## config.mk

```make
export PLATFORM = asap7
export DESIGN_NAME = mem_arbiter
export DESIGN_NICKNAME = d
export VERILOG_FILES = /design/src/rtl/mem_arb_pkg.sv /design/src/rtl/mem_arb_grant.sv /design/src/rtl/mem_arbiter.sv
export SDC_FILE = /design/constraint.sdc
export NUM_CORES = 1
export LEC_CHECK = 0
export ABC_AREA = 1
export BUFFER_PORTS_ARGS = -buffer_cell BUFx4_ASAP7_75t_R
export CAP_MARGIN = 20
export CORE_ASPECT_RATIO = 1.5
export CORE_MARGIN = 0.75
export CORE_UTILIZATION = 50
export CORNER = TC
export DETAILED_ROUTE_END_ITERATION = 10
export PLACE_DENSITY = 0.88
export SLEW_MARGIN = 25
export SYNTH_ARGS = -nofsm -noshare
export SYNTH_HDL_FRONTEND = slang
export SYNTH_HIERARCHICAL = 1
export SYNTH_MINIMUM_KEEP_SIZE = 0
export SYNTH_SLANG_ARGS = --single-unit
```

## constraint.sdc

```tcl
# times in ps, capacitances in fF
create_clock -name clk -period 570 [get_ports clk]
set_input_delay 85.5 -clock clk [delete_from_list [all_inputs] [get_ports clk]]
set_output_delay 85.5 -clock clk [all_outputs]
set_load 1 [all_outputs]
```

## src/rtl/mem_arb_pkg.sv

```systemverilog
// Shared types and constants for the unified-memory arbiter of the multicycle MIPS core.
package mem_arb_pkg;

  typedef enum logic [1:0] {IDLE, ACCESS, RESP} arb_state_t;
  typedef enum logic {OWN_FETCH, OWN_DATA} arb_owner_t;

  localparam int WAIT_CNT_W = 4;

endpackage

```

## src/rtl/mem_arb_grant.sv

```systemverilog
// Combinational winner select between fetch and data requests.
// Macro MEM_ARB_ROUND_ROBIN_EN: alternate on ties; otherwise data has fixed priority.
module mem_arb_grant
  import mem_arb_pkg::*;
(
  input  logic       if_req,
  input  logic       d_req,
  input  arb_owner_t last_owner,
  output arb_owner_t grant
);

  always_comb begin
    // NOTE: assign a default before any branch so no path leaves grant unassigned (no latch).
    grant = last_owner;
    if (if_req && d_req) begin
`ifdef MEM_ARB_ROUND_ROBIN_EN
      grant = (last_owner == OWN_FETCH) ? OWN_DATA : OWN_FETCH;
`else
      grant = OWN_DATA;
`endif
    end else if (d_req) begin
      grant = OWN_DATA;
    end else if (if_req) begin
      grant = OWN_FETCH;
    end
  end

endmodule

```

## src/rtl/mem_arbiter.sv

```systemverilog
// Sequences one shared memory between instruction fetch and data access with wait states.
// Macro MEM_ARB_ROUND_ROBIN_EN selects round-robin tie-breaking in mem_arb_grant.
module mem_arbiter
  import mem_arb_pkg::*;
#(
  parameter int BIT_WIDTH   = 32,
  parameter int WAIT_STATES = 1,
  parameter int ADDR_SHIFT  = 2
) (
  input  logic                 clk,
  input  logic                 reset,
  input  logic                 if_req_in,
  input  logic [BIT_WIDTH-1:0] if_addr_in,
  output logic [BIT_WIDTH-1:0] if_rdata_out,
  output logic                 if_ack_out,
  input  logic                 d_req_in,
  input  logic                 d_we_in,
  input  logic [BIT_WIDTH-1:0] d_addr_in,
  input  logic [BIT_WIDTH-1:0] d_wdata_in,
  output logic [BIT_WIDTH-1:0] d_rdata_out,
  output logic                 d_ack_out,
  output logic [BIT_WIDTH-1:0] mem_addr_out,
  output logic                 mem_we_out,
  output logic [BIT_WIDTH-1:0] mem_wdata_out,
  input  logic [BIT_WIDTH-1:0] mem_rdata_in,
  output logic                 busy_out
);

  arb_state_t            state;
  arb_owner_t            owner;
  arb_owner_t            grant;
  logic [WAIT_CNT_W-1:0] wait_cnt;
  logic                  we_r;
  logic [BIT_WIDTH-1:0]  req_addr;

  // The current owner doubles as the last-winner flag for round-robin ties.
  mem_arb_grant u_grant (
    .if_req     (if_req_in),
    .d_req      (d_req_in),
    .last_owner (owner),
    .grant      (grant)
  );

  assign req_addr = (grant == OWN_DATA) ? d_addr_in : if_addr_in;
  assign busy_out = (state != IDLE);

  always_ff @(posedge clk or posedge reset) begin
    if (reset) begin
      state         <= IDLE;
      owner         <= OWN_FETCH;
      wait_cnt      <= '0;
      we_r          <= 1'b0;
      mem_addr_out  <= '0;
      mem_we_out    <= 1'b0;
      mem_wdata_out <= '0;
      if_rdata_out  <= '0;
      d_rdata_out   <= '0;
      if_ack_out    <= 1'b0;
      d_ack_out     <= 1'b0;
    end else begin
      // NOTE: non-blocking assignments so every register samples pre-edge values.
      if_ack_out <= 1'b0;
      d_ack_out  <= 1'b0;
      mem_we_out <= 1'b0;
      unique case (state)
        IDLE: begin
          if (if_req_in || d_req_in) begin
            owner        <= grant;
            mem_addr_out <= req_addr >> ADDR_SHIFT;
            we_r         <= (grant == OWN_DATA) && d_we_in;
            if (grant == OWN_DATA) mem_wdata_out <= d_wdata_in;
            wait_cnt     <= WAIT_CNT_W'(WAIT_STATES);
            // With no wait states the first ACCESS cycle is also the final one.
            mem_we_out   <= (grant == OWN_DATA) && d_we_in && (WAIT_STATES == 0);
            state        <= ACCESS;
          end
        end
        ACCESS: begin
          if (wait_cnt == '0) begin
            if (owner == OWN_DATA) begin
              d_rdata_out <= mem_rdata_in;
              d_ack_out   <= 1'b1;
            end else begin
              if_rdata_out <= mem_rdata_in;
              if_ack_out   <= 1'b1;
            end
            state <= RESP;
          end else begin
            wait_cnt   <= wait_cnt - 1'b1;
            mem_we_out <= we_r && (wait_cnt == WAIT_CNT_W'(1));
          end
        end
        RESP:    state <= IDLE;
        default: state <= IDLE;
      endcase
    end
  end

  // A requester must keep its request up for the whole access.
  property p_req_held;
    @(posedge clk) disable iff (reset)
      (state == ACCESS) |-> ((owner == OWN_DATA) ? d_req_in : if_req_in);
  endproperty
  a_req_held: assert property (p_req_held)
    else $error("mem_arbiter: request dropped before ack");

endmodule

```

==> results.cfg, run 1 <==
[setup_path]
rrSetupSlack_ps = 170
crit_required_ps = 645
timing.setup.critical_path_class = reg2reg
reg2reg_depth = 7
rr_endpoint = mem_addr_out[7]$_DFFE_PP0P_
worstSetupEndpointType = register
r2r-start = owner$_DFFE_PP0P_
cp-start-kind = register
crit_start = owner$_DFFE_PP0P_
cp_max_fo = 31
cp_data_arrival_time_ps = 475

[cts]
htree_levels = 4
clockRootBuffer = BUFx4
post_cts_resized = 0
cts_setup_buffers = 0
cts_max_path_buffers = 2
cts.sinks = 137
clk_latency_ps = 84
clkTransAtPathRegs_ps = 16
hold_buffers = 0
cts_tree = built
numCtsBuffers = 17

[synth]
ys_seq_elements = 137
synth_warnings = 33
ys.flop_type = DFFASRHQNx1
yosys-top-cells-count = INVx1, DFFASRHQNx1, NAND2x1
yosysMostFrequentCell = INVx1
synth_top_area_cell = DFFASRHQNx1
synthArstFlopShare_pct = 100
synth_cell_type_count = 22
avgSynthCellArea_um2 = 0.144
syn_inst = 745
synthTopCellsByArea = DFFASRHQNx1, NAND3x1, OAI21x1, NAND2x1, INVx1
synth_top_area_share_pct = 48.4
ys_seq_area_share_pct = 48.4
synth_area_um2 = 107

[sta]
setup_viol = 0
slew_headroom_pct = 30.0
hold_slack_ps = 20.1
fmax_ghz = 2.50
rsz0062_at_grt = no
finClkSkew_ps = 5.30
drv_slew = 0
postLayoutSetupSlackWorst_ps = 170
hold_violations = 0
min_period_ps = 400
finalCritPeriodShare_pct = 70.1
tightest_slew_ps = 224
setup_tns_ps = 0

[global_route]
grt-ovfl-total = 0
grt_usage_pct = 10.8
grt_pass1_vias = 7317
grt_max_degree = 92
grt_use_m4_pct = 4.69
grt_busiest_layer = M3
gr-usage-m3_pct = 22.0
use_m2_pct = 20.4
grt_pass1_wl_um = 3570

[min_path]
min_path_type = in2async

[detailed_routing]
first_iter_violations = 166
drt_wl_total_um = 2190
route.m3.wl_um = 1120
vias = 7468
drcViolationCount = 0
viasPerCell = 5.90
m4_length_um = 220
final_antenna_net_count = 0
wire_per_inst_um = 1.73
dr.pass1.iters = 6
wl_m2_um = 660

[cells_and_area]
area_growth_pct = 35.6
drive_gt1_share_pct = 30.0
n_antenna_cell = 0
postLayoutCellArea_um2 = 145
fill_cells = 1010
nets = 1253

[pwr]
leakagePower_nw = 99.9
vdd_drop_max_v = 0.00351
power_density_nw_per_um2 = 12000

[die]
fp.dieW_um = 13.5
io_pins = 265
die_h_um = 19.4
die_area_um2 = 262
core_um2 = 213
rows = 66
start_util_pct = 50.4

[place]
dp_hpwl_um = 1640
placed_cell_area_um2 = 140
port_buffers = 258
routabilityCongestion = 0.569
post-place-ws_ps = 178

[run]
max_cap_violations = 0

[outcome]
status = completed
-- report_power, final --
| part | leakage (nW) | switching [mW] | internal (mW) |
|---|---|---|---|
| Clock | 7.06 | 0.116 | 0.157 |
| Combinational | 68.8 | 0.496 | 0.410 |
| Sequential | 24.0 | 0.0767 | 0.487 |
| Total | 99.9 | 0.689 | 1.05 |
-- cells in the final DEF, fill, tap and decap left out, types with 5 or more instances in the layout --
cell type	Yosys	layout
AND2x2	32	32
AO21x1	63	63
AOI21x1	36	36
BUFx10	0	18
BUFx3	8	5
BUFx4	0	259
BUFx6f	10	5
DFFASRHQNx1	137	137
INVx1	141	139
INVx3	0	7
INVx4	0	5
NAND2x1	75	75
NAND3x1	66	66
NOR2x1	69	69
OAI21x1	67	67
TIEHIx1	1	137
-- layout make-up --
class                   count  area (um^2)  share of cell area, %
clock inverters            10        0.787                  0.541
flip-flops and latches    137         51.9                   35.7
repair buffers            270         28.1                   19.3
inverters                 142         6.30                   4.33
tie cells                 139         6.08                   4.18
multi-input cells         413         44.2                   30.4
well taps                 132         3.85                   2.65
clock buffers              22         4.20                   2.89
-- how the worst max path moves through the flow --
stage,end,slack (ps)
3_5_place_dp,mem_addr_out[8]$_DFFE_PP0P_,178
3_3_place_gp,mem_addr_out[8]$_DFFE_PP0P_,183
6_report,mem_addr_out[7]$_DFFE_PP0P_,170
4_1_cts,mem_addr_out[8]$_DFFE_PP0P_,174
5_1_grt,mem_addr_out[8]$_DFFE_PP0P_,153
2_1_floorplan,d_ack_out$_DFF_PP0_,115
-- per-layer routing --
layer	up-vias	part of all wire, %
M1	2898	-
M2	3910	30
M3	475	51
M4	181	10
M5	2	8.6
M6	2	0
M7	-	0
-- flip-flops by register name (all words and copies together) (netlist names), 2 cells and up --
signal	flops
wait_cnt	4
mem_addr_out	30
state	2
if_rdata_out	32
d_rdata_out	32
mem_wdata_out	32
-- cells by family (layout without fill, tap and decap cells) --
logic type | after synthesis | count (layout) | share of synthesized area (%)
compound gates | 167 | 167 | 16.4
buf+inv | 193 | 444 | 10.3
flops | 137 | 137 | 48.4
other cells | 2 | 139 | 0.0816
simple gates | 246 | 246 | 24.7
-- worst max-delay path, stage by stage, from the launching register on --
cell and delay (ps):
DFFASRHQNx1 72, INVx3 59, INVx2 17, OAI21x1 19
BUFx3 44, INVx1 90, AO21x1 48, AO21x1 22
-- metrics by stage --
step / utilization, % / power (mW) / std cells
2_1_floorplan: - / 1.20 / 882
4_1_cts: 68.1 / 1.75 / 1263
3_5_place_dp: 65.7 / 1.48 / 1231
3_3_place_gp: 65.7 / 1.47 / 1231
6_report: 68.4 / 1.74 / 1265
5_1_grt: 68.4 / 1.81 / 1265
Power figures use the tool's default switching activity.
==> inputs of run 2 (changes only) <==
--- a/config.mk
+++ b/config.mk
@@ -5,15 +5,15 @@
 export SDC_FILE = /design/constraint.sdc
 export NUM_CORES = 1
 export LEC_CHECK = 0
-export ABC_AREA = 1
+export ABC_AREA = 0
 export BUFFER_PORTS_ARGS = -buffer_cell BUFx4_ASAP7_75t_R
 export CAP_MARGIN = 20
 export CORE_ASPECT_RATIO = 1.5
 export CORE_MARGIN = 0.75
-export CORE_UTILIZATION = 50
+export CORE_UTILIZATION = 46
 export CORNER = TC
 export DETAILED_ROUTE_END_ITERATION = 10
-export PLACE_DENSITY = 0.88
+export PLACE_DENSITY = 0.87
 export SLEW_MARGIN = 25
 export SYNTH_ARGS = -nofsm -noshare
 export SYNTH_HDL_FRONTEND = slang
==> constraint.sdc (replaced) <==
# times in ps, capacitances in fF
create_clock -name clk -period 350 [get_ports clk]
set_input_delay 52.5 -clock clk [delete_from_list [all_inputs] [get_ports clk]]
set_output_delay 52.5 -clock clk [all_outputs]
set_load 1 [all_outputs]
==> run 2 against run 1 <==
Global-route usage is 0.24 points higher. Die area is 4.0% lower. Clock skew is 0.16 ps higher. Setup slack worse by 120 ps. Flip-flop and latch count stayed put. Sequential share of layout area is 1.9 points higher. First-iteration DRC count is 34% lower. Sequential power is 64% higher. Critical endpoint is now d_rdata_out[25]$_DFFE_PP0P_. Largest power group unchanged.
==> results.cfg, run 2 <==
[detailed_routing]
drcViolationCount = 0
viasPerCell = 5.85
first_iter_violations = 110
vias = 7353
route.m3.wl_um = 1170
final_antenna_net_count = 0
m4_length_um = 252
dr.pass1.iters = 4
wire_per_inst_um = 1.76
drt_wl_total_um = 2210
wl_m2_um = 659

[cts]
clk_latency_ps = 84
cts_setup_buffers = 0
clockRootBuffer = BUFx4
post_cts_resized = 0
cts_tree = built
hold_buffers = 65
htree_levels = 4
cts_max_path_buffers = 2
clkTransAtPathRegs_ps = 15
cts.sinks = 137
numCtsBuffers = 17

[global_route]
grt_pass1_wl_um = 3550
grt_usage_pct = 11.0
grt-ovfl-total = 0
grt_max_degree = 54
grt_pass1_vias = 7410

[setup_path]
critPathSlowestCell = DFFASRHQNx1
cp_slowest_stage_delay_ps = 73
cp_data_arrival_time_ps = 359
timing.setup.critical_path_class = reg2reg
worstSetupEndpointType = register
cp-start-kind = register
cp_max_fo = 33
crit_chain = AND4x1 > AND3x1 > NAND2x2 > INVx4 > OR2x2 > OA21x2
reg2reg_depth = 6
crit_required_ps = 413

[die]
die_area_um2 = 251
core_um2 = 202
start_util_pct = 46.8
fp.dieW_um = 13.2
io_pins = 265
rows = 64
die_h_um = 19.0

[sta]
rsz0062_at_grt = no
finClkSkew_ps = 5.46
min_period_ps = 296
setup_viol = 0
slew_headroom_pct = 50.2
finalCritPeriodShare_pct = 84.6
drv_slew = 0
fmax_ghz = 3.38
setup_tns_ps = 0
tightest_slew_ps = 159
hold_violations = 0

[place]
port_buffers = 258
dp_hpwl_um = 1570
routabilityCongestion = 0.553
dp_cells = 1160

[cells_and_area]
drive_gt1_share_pct = 50.6
area_growth_pct = 46.6
reg_top3 = d_rdata_out (32), if_rdata_out (32), mem_wdata_out (32)
fin_util_pct = 68.6
final_cells = 1257
n_antenna_cell = 0
layout_commonest_cell = BUFx4
layout_common_cells = BUFx4, INVx1, DFFASRHQNx1, TIEHIx1, OA21x2
nets = 1249

[outcome]
status = completed

[synth]
synthTopCellsByArea = DFFASRHQNx1, OA21x2, INVx1, OR2x2, OA211x2
yosysMostFrequentCell = INVx1
synth_cell_type_count = 21
syn_inst = 664
synth_warnings = 33
synth_area_um2 = 94.3
ys_seq_area_share_pct = 55.1
avgSynthCellArea_um2 = 0.142
ys_seq_elements = 137
ys.flop_type = DFFASRHQNx1
synth_top_area_share_pct = 55.1
synthArstFlopShare_pct = 100
yosys-top-cells-count = INVx1, DFFASRHQNx1, OA21x2
synth_top_area_cell = DFFASRHQNx1

[pwr]
combPwrFrac_pct = 49.9
leakagePower_nw = 104
p_seq_share_pct = 33.0
vdd_drop_max_v = 0.00502
switching_share_pct = 30.3
p_clk_share_pct = 17.1
p_int_mw = 1.94
power.switching_mw = 0.846
p_total_mw = 2.79
power_density_nw_per_um2 = 20200

[run]
max_cap_violations = 0

[min_path]
min_path_type = in2async
run 2: logic make-up after synthesis:
| group | synth area share, % |
|---|---|
| AO/OA/AOI/OAI | 22.3 |
| buffers and inverters | 12.0 |
| flip-flops | 55.1 |
| other | 0.0928 |
| AND/OR/NAND/NOR | 10.5 |
run 2: per-stage QoR:
stage	hold slack (ps)	instance area (um^2)	setup WS, ps
after global placement	57.3	128	62.0
after detailed placement	57.8	128	59.7
after global routing	4.44	138	44.7
final	5.39	138	53.9
after floorplan	56.0	100	76.8
after CTS	6.85	138	55.2
run 2: cell type report:
class	count	area, um^2
clock inverter	7	0.612
tap	128	3.73
clock buffer	25	4.81
sequential	137	51.9
fill	888	63.3
inverter	171	7.61
tie	139	6.08
timing repair buffer	336	32.5
multi-input combinational	314	31.0
run 2: worst max-delay path: cells and delay by family (launching register included):
| family | cells | cell delay (ps) |
|---|---|---|
| and+or+nand+nor | 4 | 142 |
| DFF | 1 | 73 |
| buffers and inverters | 1 | 33 |
| AOI/OAI and AO/OA | 1 | 21 |
run 2: final timing paths:
kind	slack, ps	start	end
max in group asynchronous	223	reset	d_rdata_out[31]$_DFFE_PP0P_
hold reg to reg	57	mem_addr_out[13]$_DFFE_PP0P_	mem_addr_out[13]$_DFFE_PP0P_
setup / recovery	54	wait_cnt[1]$_DFFE_PP0P_	d_rdata_out[25]$_DFFE_PP0P_
setup reg to reg	54	wait_cnt[1]$_DFFE_PP0P_	d_rdata_out[25]$_DFFE_PP0P_
min in group clk	10	d_we_in	we_r$_DFFE_PP0P_
hold / removal	5	reset	mem_addr_out[12]$_DFFE_PP0P_
run 2: per-layer routing:
layer	track usage, %	share of wire (%)
M2	20.3	30
M3	23.9	53
M4	5.18	11
M5	4.61	5.8
M6	0	0
M7	0	0
run 2: power by group through the flow:
stage / Combinational [mW] / Clock (mW) / Sequential [mW]
floorplan: 0.909 / 0 / 0.920
global placement: 1.36 / 0 / 0.927
detailed placement: 1.37 / 0 / 0.931
CTS: 1.39 / 0.481 / 0.921
global route: 1.45 / 0.496 / 0.934
finish: 1.39 / 0.477 / 0.921
==> inputs of run 3 (changes only) <==
==> constraint.sdc (replaced) <==
# times in ps, capacitances in fF
create_clock -name clk -period 240 [get_ports clk]
set_input_delay 36 -clock clk [delete_from_list [all_inputs] [get_ports clk]]
set_output_delay 36 -clock clk [all_outputs]
set_load 1 [all_outputs]
==> run 3 against run 2 <==
The run now ends with negative setup slack unresolved. Maximum frequency increased by 15%. Sequential power increased by 45%. Clock-buffer cell count decreased by 7. Worst hold slack improved by 1.4 ps.
==> results.cfg, run 3 (synthesis gave the netlist of run 2 again) <==
[outcome]
status = complete, but fails checks
violations = negative setup slack

[cells_and_area]
postLayoutCellArea_um2 = 154
layout_common_cells = BUFx4, BUFx2, INVx1, DFFASRHQNx1, TIEHIx1
nets = 1417
reg_top3 = d_rdata_out (32), if_rdata_out (32), mem_wdata_out (32)
fill_cells = 782
fin_util_pct = 76.5
n_antenna_cell = 0
area_growth_pct = 63.5
drive_gt1_share_pct = 57.4
layout_commonest_cell = BUFx4

[sta]
drv_slew = 0
finClkSkew_ps = 5.27
tightest_slew_ps = 90.5
setup_viol = 124
min_period_ps = 258
postLayoutSetupSlackWorst_ps = -17.7
slew_headroom_pct = 71.7
hold_violations = 0
rsz0062_at_grt = yes
finalCritPeriodShare_pct = 107
fmax_ghz = 3.88

[global_route]
grt_max_degree = 34
grt_pass1_vias = 8404
grt_usage_pct = 12.5
grt-ovfl-total = 0
grt_pass1_wl_um = 4050

[die]
core_um2 = 202
io_pins = 265
fp.dieW_um = 13.2
die_area_um2 = 251
rows = 64
die_h_um = 19.0
start_util_pct = 46.8

[cts]
numCtsBuffers = 17
clk_latency_ps = 83
cts_max_path_buffers = 2
htree_levels = 4
cts_tree = built
clockRootBuffer = BUFx4
clkTransAtPathRegs_ps = 16
cts.sinks = 137

[place]
port_buffers = 258
placed_cell_area_um2 = 131
routabilityCongestion = 0.559
dp_hpwl_um = 1640

[detailed_routing]
wire_per_inst_um = 1.88
final_antenna_net_count = 0
drt_wl_total_um = 2680
first_iter_violations = 167
drcViolationCount = 0
viasPerCell = 5.98
dr.pass1.iters = 3
vias = 8524

[pwr]
power_density_nw_per_um2 = 27800
vdd_drop_max_v = 0.00745
leakagePower_nw = 125

[setup_path]
reg2reg_depth = 5
cp-start-kind = register
timing.setup.critical_path_class = reg2reg
crit_required_ps = 302
cp_data_arrival_time_ps = 320
rr_endpoint = mem_addr_out[15]$_DFFE_PP0P_
r2r-start = state[0]$_DFFE_PP0P_
rrSetupSlack_ps = -18
cp_max_fo = 27
worstSetupEndpointType = register

[min_path]
min_path_type = in2async

[run]
max_cap_violations = 0
## run 3: layout make-up
| class | count | area [um^2] | share of cell area [%] |
|---|---|---|---|
| Inverter | 171 | 7.67 | 4.97 |
| Clock inverter | 14 | 1.65 | 1.07 |
| Sequential cell | 137 | 51.9 | 33.7 |
| Timing Repair inverter | 2 | 0.190 | 0.123 |
| Timing Repair Buffer | 502 | 48.2 | 31.2 |
| Clock buffer | 18 | 3.44 | 2.23 |
| Tap cell | 128 | 3.73 | 2.42 |
| Multi-Input combinational cell | 314 | 31.4 | 20.3 |
| Tie cell | 139 | 6.08 | 3.94 |
## run 3: worst max path at each step
stage	from	endpoint	slack, ps	cells after the start
6_report	state[0]$_DFFE_PP0P_	mem_addr_out[15]$_DFFE_PP0P_	-18	5
5_1_grt	state[1]$_DFFE_PP0P_	busy_out	-18	3
4_1_cts	state[1]$_DFFE_PP0P_	busy_out	-10	3
3_5_place_dp	wait_cnt[0]$_DFFE_PP0P_	if_rdata_out[27]$_DFFE_PP0P_	-26	6
3_3_place_gp	wait_cnt[0]$_DFFE_PP0P_	if_rdata_out[27]$_DFFE_PP0P_	-22	6
2_1_floorplan	wait_cnt[2]$_DFFE_PP0P_	if_rdata_out[10]$_DFFE_PP0P_	-33	9
## run 3: per-layer routing
layer,wire [um],GRT usage [%]
M2,754,23.8
M3,1470,28.0
M4,337,4.99
M5,122,3.89
M6,0,0
M7,0,0
## run 3: critical path: stages (launching register included)
cell	delay, ps
DFFASRHQNx1	74
OA211x2	55
BUFx6f	22
BUFx12f	18
OA211x2	45
AOI21x1	14
## run 3: through the flow
stage	setup TNS [ps]	cells	hold WS [ps]	total power, mW	setup slack [ps]
after floorplan	-3067	801	46.7	2.67	-33.0
after CTS	-356	1403	0.268	4.21	-9.53
after global placement	-1325	1182	57.5	3.42	-22.5
after detailed placement	-1532	1182	58.1	3.45	-26.0
after global routing	-1652	1425	2.95	4.42	-17.6
final	-930	1425	6.80	4.29	-17.7
## run 3: report_power, final
part | internal, mW | total, mW | switching (mW)
sequential | 1.19 | 1.34 | 0.146
combinational | 1.40 | 2.31 | 0.912
clock | 0.330 | 0.644 | 0.313
total | 2.92 | 4.29 | 1.37
## run 3: what timing repair did
item                                    CTS  global route
resized for setup                        30            12
setup buffers                             5             5
endpoints found under the setup margin   99           126
hold buffers                            180            13
gates cloned                              4             4
hold endpoints to repair                154            22
pin swaps                                 9             6
